===== src/rtl/neopixel_stream.sv =====
// rtl/neopixel_stream.sv - WS2812-class serial LED driver fed by a valid/ready pixel stream
//
// Purpose: serialises NBR_PIXELS pixels per frame onto a single-wire LED strip,
// MSB first. Each bit is TBIT cycles, high for T1H (one) or T0H (zero) cycles.
// Every frame ends with a TRESET-cycle low latch gap. If a pixel is not
// delivered before the previous one finishes, the frame is aborted and
// underrun is pulsed.
//
// Ports:
//   clk_16MHz   in   system clock, rising edge
//   reset       in   synchronous active-high reset
//   start_tx    in   frame request, only looked at in IDLE
//   pixel_data  in   next pixel (BITS_PER_PIXEL bits)
//   pixel_valid in   pixel_data valid
//   pixel_ready out  block accepts pixel_data this cycle
//   dout        out  registered serial output to the strip
//   busy        out  high whenever not IDLE
//   done        out  one-cycle pulse at frame completion
//   underrun    out  one-cycle pulse when a frame is aborted for lack of data

module neopixel_stream #(
  parameter int NBR_PIXELS     = 8,
  parameter int BITS_PER_PIXEL = 24,
  parameter int T0H            = 6,
  parameter int T1H            = 13,
  parameter int TBIT           = 20,
  parameter int TRESET         = 800
) (
  input  logic                      clk_16MHz,
  input  logic                      reset,
  input  logic                      start_tx,
  input  logic [BITS_PER_PIXEL-1:0] pixel_data,
  input  logic                      pixel_valid,
  output logic                      pixel_ready,
  output logic                      dout,
  output logic                      busy,
  output logic                      done,
  output logic                      underrun
);

  localparam int PIX_W = $clog2(NBR_PIXELS + 1);
  localparam int BIT_W = $clog2(TBIT);
  localparam int IDX_W = $clog2(BITS_PER_PIXEL);
  localparam int LAT_W = $clog2(TRESET + 1);

  localparam logic [PIX_W-1:0] PIX_INIT = PIX_W'(NBR_PIXELS);
  localparam logic [BIT_W-1:0] BIT_LAST = BIT_W'(TBIT - 1);
  localparam logic [BIT_W-1:0] T0H_C    = BIT_W'(T0H);
  localparam logic [BIT_W-1:0] T1H_C    = BIT_W'(T1H);
  localparam logic [IDX_W-1:0] IDX_LAST = IDX_W'(BITS_PER_PIXEL - 1);
  localparam logic [LAT_W-1:0] LAT_LAST = LAT_W'(TRESET - 1);

  typedef enum logic [1:0] {IDLE, WAIT_FIRST, SEND, LATCH} state_t;

  state_t                    state_q, state_d;
  logic [BITS_PER_PIXEL-1:0] shift_q, shift_d;
  logic [BITS_PER_PIXEL-1:0] buf_q, buf_d;
  logic                      buf_full_q, buf_full_d;
  logic [PIX_W-1:0]          req_cnt_q, req_cnt_d;   // pixels still to accept this frame
  logic [BIT_W-1:0]          bit_cnt_q, bit_cnt_d;   // cycle within the current bit
  logic [IDX_W-1:0]          bit_idx_q, bit_idx_d;   // bits already sent of the current pixel
  logic [LAT_W-1:0]          lat_cnt_q, lat_cnt_d;
  logic                      dout_q, dout_d;
  logic                      done_q, done_d;
  logic                      underrun_q, underrun_d;
  logic [BIT_W-1:0]          high_len;
  logic                      xfer;

  assign pixel_ready = ((state_q == WAIT_FIRST) || (state_q == SEND)) &&
                       !buf_full_q && (req_cnt_q != '0);
  assign xfer        = pixel_valid && pixel_ready;

  always_comb begin
    state_d    = state_q;
    shift_d    = shift_q;
    buf_d      = buf_q;
    buf_full_d = buf_full_q;
    req_cnt_d  = req_cnt_q;
    bit_cnt_d  = bit_cnt_q;
    bit_idx_d  = bit_idx_q;
    lat_cnt_d  = lat_cnt_q;
    done_d     = 1'b0;
    underrun_d = 1'b0;

    case (state_q)
      IDLE: begin
        if (start_tx) begin
          state_d    = WAIT_FIRST;
          req_cnt_d  = PIX_INIT;
          buf_full_d = 1'b0;
        end
      end

      WAIT_FIRST: begin
        // First pixel bypasses the holding buffer.
        if (xfer) begin
          state_d   = SEND;
          shift_d   = pixel_data;
          req_cnt_d = req_cnt_q - PIX_W'(1);
          bit_cnt_d = '0;
          bit_idx_d = '0;
        end
      end

      SEND: begin
        if (xfer) begin
          req_cnt_d  = req_cnt_q - PIX_W'(1);
          buf_d      = pixel_data;
          buf_full_d = 1'b1;
        end
        if (bit_cnt_q != BIT_LAST) begin
          bit_cnt_d = bit_cnt_q + BIT_W'(1);
        end else begin
          bit_cnt_d = '0;
          if (bit_idx_q != IDX_LAST) begin
            bit_idx_d = bit_idx_q + IDX_W'(1);
            shift_d   = {shift_q[BITS_PER_PIXEL-2:0], 1'b0};
          end else begin
            bit_idx_d = '0;
            if (buf_full_q) begin
              shift_d    = buf_q;
              buf_full_d = 1'b0;
            end else if (xfer) begin
              // Pixel arriving on the boundary edge is still in time and
              // goes straight to the shifter instead of the buffer.
              shift_d    = pixel_data;
              buf_full_d = 1'b0;
            end else begin
              state_d    = LATCH;
              lat_cnt_d  = '0;
              underrun_d = (req_cnt_q != '0);
            end
          end
        end
      end

      LATCH: begin
        if (lat_cnt_q == LAT_LAST) begin
          state_d    = IDLE;
          done_d     = 1'b1;
          buf_full_d = 1'b0;
        end else begin
          lat_cnt_d = lat_cnt_q + LAT_W'(1);
        end
      end

      default: state_d = IDLE;
    endcase

    // dout is registered, so it is derived from the state the next cycle
    // will be in; that makes each high phase exactly T0H/T1H cycles long.
    high_len = shift_d[BITS_PER_PIXEL-1] ? T1H_C : T0H_C;
    dout_d   = (state_d == SEND) && (bit_cnt_d < high_len);
  end

  always_ff @(posedge clk_16MHz) begin
    if (reset) begin
      state_q    <= IDLE;
      shift_q    <= '0;
      buf_q      <= '0;
      buf_full_q <= 1'b0;
      req_cnt_q  <= '0;
      bit_cnt_q  <= '0;
      bit_idx_q  <= '0;
      lat_cnt_q  <= '0;
      dout_q     <= 1'b0;
      done_q     <= 1'b0;
      underrun_q <= 1'b0;
    end else begin
      state_q    <= state_d;
      shift_q    <= shift_d;
      buf_q      <= buf_d;
      buf_full_q <= buf_full_d;
      req_cnt_q  <= req_cnt_d;
      bit_cnt_q  <= bit_cnt_d;
      bit_idx_q  <= bit_idx_d;
      lat_cnt_q  <= lat_cnt_d;
      dout_q     <= dout_d;
      done_q     <= done_d;
      underrun_q <= underrun_d;
    end
  end

  assign dout     = dout_q;
  assign busy     = (state_q != IDLE);
  assign done     = done_q;
  assign underrun = underrun_q;

endmodule

===== config.mk =====
export PLATFORM = asap7
export DESIGN_NAME = neopixel_stream
export DESIGN_NICKNAME = d
export VERILOG_FILES = /design/src/rtl/neopixel_stream.sv
export SDC_FILE = /design/constraint.sdc
export NUM_CORES = 1
export LEC_CHECK = 0
export BUFFER_PORTS_ARGS = -buffer_cell BUFx2_ASAP7_75t_R
export CORE_MARGIN = 1.2
export CORE_UTILIZATION = 35
export CORNER = BC
export DETAILED_ROUTE_END_ITERATION = 8
export GPL_ROUTABILITY_DRIVEN = 0
export HOLD_SLACK_MARGIN = 5.0
export SYNTH_ARGS = -nofsm -noshare
export SYNTH_HDL_FRONTEND = slang
export SYNTH_SLANG_ARGS = --single-unit
export TNS_END_PERCENT = 100

===== constraint.sdc =====
# times in ps, capacitances in fF
create_clock -name clk_16MHz -period 240 [get_ports clk_16MHz]
set_input_delay 48 -clock clk_16MHz [delete_from_list [all_inputs] [get_ports clk_16MHz]]
set_output_delay 48 -clock clk_16MHz [all_outputs]
set_load 10 [all_outputs]

After elaboration in Yosys (flattened, before gate mapping)
Cells that the tools add are included.
{"block": "word_totals", "mem_bits_ro": 0, "latchBits": 0, "word_cells": 96, "memories": 0, "ramBits": 0, "input_bits": 28, "output_inout_bits": 5, "reg_bits": 78}
{"block": "classes", "n_reduce_logical": 22, "muxes": 39, "div": 0, "n_eq_ne": 16, "n_shift": 0, "mul": 0, "n_bitwise": 2, "add_sub_neg": 4, "n_lt_le_gt_ge": 1}
{"cell": "24-bit 2-to-1 mux", "count": 4}
{"cell": "10-bit 2-to-1 mux", "count": 5}
{"cell": "24-bit one-hot mux with 2 select lines", "count": 1}
{"cell": "5-bit 2-to-1 mux", "count": 5}
{"cell": "10-bit one-hot mux with 2 select lines", "count": 1}
{"cell": "5-bit one-hot mux with 2 select lines", "count": 2}
{"cell": "2-bit inequality test (second input constant)", "count": 8}
{"cell": "2-bit 2-to-1 mux", "count": 7}
{"cell": "4-bit 2-to-1 mux", "count": 3}
{"cell": "10-bit by 1-bit adder with 10-bit output (second input constant)", "count": 1}
{"cell": "5-bit by 1-bit adder with 5-bit output (second input constant)", "count": 2}
{"cell": "10-bit == test (second input constant)", "count": 1}
{"cell": "5-bit inequality test (second input constant)", "count": 2}
{"cell": "3-bit AND reduction", "count": 3}
{"cell": "1-bit 2-to-1 mux", "count": 8}
{"cell": "2-bit one-hot mux with 4 select lines", "count": 1}
{"cell": "4-bit one-hot mux with 2 select lines", "count": 1}
{"cell": "2-bit nonzero test", "count": 4}
{"cell": "2-bit == test (second input constant)", "count": 3}
{"cell": "6-bit AND reduction", "count": 1}
{"cell": "6-bit OR reduction", "count": 1}
{"cell": "5-bit by 4-bit < comparator with 1-bit output", "count": 1}
{"cell": "1-bit logical AND", "count": 4}
{"cell": "2-bit AND reduction", "count": 2}
{"cell": "11 further kinds", "count": 13}

Depth between registers and ports, before layout
{"block": "logic_depth", "ltp_word": 13, "mapped_depth": 8, "ltp_nobuf": 6}

Worst setup path before layout
No wires, ideal clock.
{"block": "synth_path", "path_kind": "register -> register", "start": "register req_cnt_q[0]", "end": "register dout_q (netlist: dout)", "period_less_slack_ps": 225.1, "stages_incl_launch_ff": 8, "t_arrival_ps": 211.2, "slack_ps": 14.9, "path_buffers": 1, "t_required_ps": 226.1, "setup_time_ps": 13.9, "cell_sequence": "DFFHQNx1 -> AND4x2 -> BUFx6f -> OR4x2 -> AO32x1 -> OA211x2 -> OR4x1 -> AOI211x1"}
{"block": "synth_via", "elab_chain_len": 11, "word_cells_on_any_way": 20, "cone_classes": "1 x order compare; 1 x eq/ne; 14 x mux; 4 x reduce/logical"}
{"element": "start, declared", "line": "59", "text": "logic [PIX_W-1:0] req_cnt_q, req_cnt_d;"}
{"element": "start signal, assigned", "line": "174", "text": "req_cnt_q <= req_cnt_d;"}
{"element": "4-bit nonzero test *", "line": "70", "text": "!buf_full_q && (req_cnt_q != '0);"}
{"element": "1-bit logical AND *", "line": "70"}
{"element": "1-bit logical AND *", "line": "71", "text": "assign xfer = pixel_valid && pixel_ready;"}
{"element": "24-bit 2-to-1 mux", "line": "96, 123"}
{"element": "24-bit 2-to-1 mux", "line": "120", "text": "if (buf_full_q) begin"}
{"element": "24-bit 2-to-1 mux", "line": "115", "text": "if (bit_idx_q != IDX_LAST) begin"}
{"element": "24-bit 2-to-1 mux", "line": "111", "text": "if (bit_cnt_q != BIT_LAST) begin"}
{"element": "24-bit one-hot mux with 2 select lines", "line": "85", "text": "case (state_q)"}
{"element": "4-bit 2-to-1 mux", "line": "152", "text": "high_len = shift_d[BITS_PER_PIXEL-1] ? T1H_C : T0H_C;"}
{"element": "5-bit by 4-bit < comparator with 1-bit output", "line": "153", "text": "dout_d = (state_d == SEND) && (bit_cnt_d < high_len);"}
{"element": "1-bit logical AND *", "line": "153"}
{"element": "end signal, assigned", "line": "178", "text": "dout_q <= dout_d;"}
{"element": "end, declared", "line": "63", "text": "logic dout_q, dout_d;"}
Mark *: on every way between the ends. The rest lies on a longest branch, timed or not. The select of a mux whose other input is x is not followed.
A chain may end at the register's enable or synchronous reset.

Worst setup path after layout
{"block": "layout_path", "start": "register req_cnt_q[2]", "end": "output pixel_ready"}
{"block": "layout_via", "elab_chain_len": 2}
{"element": "4-bit nonzero test", "line": "70"}
{"element": "1-bit logical AND", "line": "70"}
{"element": "end, declared", "line": "34", "text": "output logic pixel_ready,"}
Every way passes these cells.

==> impl_metrics.toml <==
[worst_setup_path]
cp_data_arrival_time_ps = 181
worst_setup_path_start_kind = "flip-flop"
crit_family = "flip-flops"
worst-path-max-fanout = 6
cpPeakStageDelay_ps = 45
path_cells = "AND4x2 > BUFx6f > OR3x1 > INVx1 > BUFx4f"
worstSetupEndpointType = "primary output"
slowest_stage = "DFFHQNx1"
cp.required_ps = 192
worst-setup-path-type = "reg2out"
path_buf_inv = 3

[routing]
wl_m4_um = 127
wire_per_inst_um = 2.13
vias = 5142
first_iter_violations = 186
wl_m2_um = 579
wl_m3_um = 701
ant_nets = 0
drt_pass1_iterations = 4
drc = 0
viasPerCell = 7.55
drt_wl_total_um = 1450
dr.max_layer_used = "M5"

[die]
core_um2 = 179
floorplan.initialDensity = 0.362
die_area_um2 = 257
row_count = 49
num_io_pins = 33
fp.dieW_um = 16.0
die_h_um = 16.0

[synthesis]
ys_types = 33
syn_area_um2 = 64.9
syn-num-nets = 559
yosys.area_share.simple = 0.226
synthAdderAreaFrac = 0
yosysSeqAreaShare = 0.350
synth_comb_area_leader = "compound AO/OA/AOI/OAI gates"
synth_cells = 531
synth_xor_area_frac = 0.0200
ys_seq_elements = 78
synth_compound_area_frac = 0.311
syn_area_per_cell_um2 = 0.122
yosysWarnings = 1

[clock_tree]
clkSinkCount = 78
cts_tree = "done"
cts_buffers = 9
cts_max_path_buffers = 2
clk_pin_slew_ps = 21
clk_latency_ps = 49
htree_num_levels = 3
clock-root-buffer = "BUFx4"

[cells_and_area]
regArea_um2 = 22.7
layout.nets = 606
syn2layout_area_growth_pct = 13.1
diodes = 0
fillers = 865
multi_input_area_um2 = 36.1
drive_gt1_frac = 0.401

[sta]
grt_setup_unrepaired = "no"
setup_viol = 0
min_period_ps = 229
fin_tns_setup_ps = 0
clock.fmax_ghz = 4.38
maxSlewHeadroom = 0.743
fin_crit_sh = 0.952
finClkSkew_ps = 4.15
hold_viol_final = 0
slew_violations = 0
tightest_slew_ps = 82.1

[power]
power_uw = 1110
peakVddDrop_v = 0.00499
leakagePower_uw = 0.0508
power_density_nw_per_um2 = 15100

[placed_design]
post-dp-hpwl_um = 979
portBuffers = 32

[global_routing]
grt_max_degree = 30
grt.total_usage = 0.0683
grt_pass1_wl_um = 2330
grt_remaining_overflow = 0
grt_pass1_vias = 4786

[run_status]
status = "completed"

[flow_run]
cap_violations = 0

[min_path]
worstHoldPathType = "in2reg"
[power by group]
| part | switching, uW | internal (uW) |
|---|---|---|
| Clock | 191 | 179 |
| Combinational | 114 | 98.5 |
| Sequential | 11.9 | 513 |
[per-stage QoR]
| stage | hold slack, ps | setup WS, ps | cells | util | area [um^2] |
|---|---|---|---|---|---|
| floorplan | 44.1 | 14.9 | 531 | - | 64.9 |
| global placement | 45.4 | 15.6 | 660 | 0.395 | 70.9 |
| detailed placement | 46.8 | 14.0 | 660 | 0.395 | 70.9 |
| CTS | 18.3 | 3.56 | 677 | 0.407 | 73.0 |
| global route | 16.6 | 1.73 | 681 | 0.409 | 73.4 |
| finish | 19.5 | 11.4 | 681 | 0.409 | 73.4 |
[registers in the layout, indices dropped and copies added, names as in the netlist]
name,flops
bit_cnt_q,5
bit_idx_q,5
buf_full_q,1
buf_q,24
done,1
dout,1
lat_cnt_q,10
req_cnt_q,4
shift_q,24
state_q,2
underrun,1
[layer usage]
layer / vias to the layer above / global-route usage
M1: 1992 / -
M2: 2753 / 0.160
M3: 338 / 0.134
M4: 59 / 0.0181
M5: 0 / 0.0194
M6: 0 / 0
M7: - / 0
[final timing paths]
| path | from | slack, ps | end | cells past startpoint |
|---|---|---|---|---|
| worst min register to register | req_cnt_q[3]$_SDFFE_PP0P_ | 47 | req_cnt_q[3]$_SDFFE_PP0P_ | 2 |
| worst min-delay path | pixel_data[13] | 20 | buf_q[13]$_SDFFE_PP0P_ | 2 |
| worst max-delay path | req_cnt_q[2]$_SDFFE_PP0P_ | 11 | pixel_ready | 5 |
| worst max register to register | state_q[1]$_SDFF_PP0_ | 13 | shift_q[13]$_SDFFE_PP0P_ | 8 |
[final cells by class]
cell class | instances | area share
flip-flops and latches | 78 | 0.310
clock inverters | 3 | 0.00378
clock buffers | 13 | 0.0227
well taps | 98 | 0.0389
repair buffers | 79 | 0.0964
inverters | 61 | 0.0364
multi-input cells | 349 | 0.492
[what timing repair did]
item                                    4_1_cts  5_1_grt
resized for setup                             3        1
setup buffers                                 1        4
pin swaps                                     1        2
endpoints found under the setup margin        1        1
hold buffers                                  0        0
[synthesized netlist by cell type]
cell type / number / area share
OR5x1: 6 / 0.011
OR4x1: 17 / 0.027
BUFx4f: 1 / 0.0018
AND4x1: 3 / 0.0047
OAI21x1: 5 / 0.0090
INVx1: 61 / 0.041
NOR3x1: 2 / 0.0049
AOI221x1: 3 / 0.0094
AO21x1: 34 / 0.046
OR4x2: 1 / 0.0018
BUFx6f: 2 / 0.0045
AND2x2: 19 / 0.026
BUFx3: 5 / 0.0067
BUFx2: 35 / 0.039
AOI21x1: 3 / 0.0054
AOI211x1: 4 / 0.011
AO32x1: 26 / 0.047
OR3x1: 20 / 0.027
XNOR2x1: 1 / 0.0027
OA21x2: 41 / 0.064
OA211x2: 63 / 0.11
NOR2x1: 31 / 0.042
AND4x2: 1 / 0.0018
XOR2x2: 2 / 0.0049
XNOR2x2: 5 / 0.012
NAND2x2: 1 / 0.0022
OR2x2: 5 / 0.0067
AND3x1: 15 / 0.020
AO22x1: 1 / 0.0020
OAI22x1: 1 / 0.0022
NAND2x1: 38 / 0.051
DFFHQNx1: 78 / 0.35
AO21x2: 1 / 0.0016
[layout by cell type, fill, tap and decap left out]
cell and n:
AO21x1 34, OR4x2 1, BUFx24 1, NAND2x2 1, BUFx3 37, INVx3 1, OR5x1 6, AO22x1 1
BUFx4f 3, AOI21x1 3, AOI211x1 4, AND4x1 3, BUFx2 32, AND3x1 15, AND2x2 19, XNOR2x2 5
AO32x1 26, NOR2x1 31, AND4x2 1, AOI221x1 3, XNOR2x1 1, OAI22x1 1, NAND2x1 38, INVx1 61
NOR3x1 2, DFFHQNx1 78, AO21x2 1, XOR2x2 2, OAI21x1 5, BUFx6f 10, OR2x2 5, OA211x2 63
OR4x1 17, OR3x1 20, BUFx4 9, INVx5 2, OA21x2 41
[cells by family (layout without fill, tap and decap cells)]
kind of cell              Yosys count  after routing
buffers and inverters             104            156
DFF                                78             78
xor gates and xnor gates            8              8
and+or+nand+nor                   159            159
AOI/OAI and AO/OA                 182            182
No activity file was read; power rests on OpenSTA's default activity.
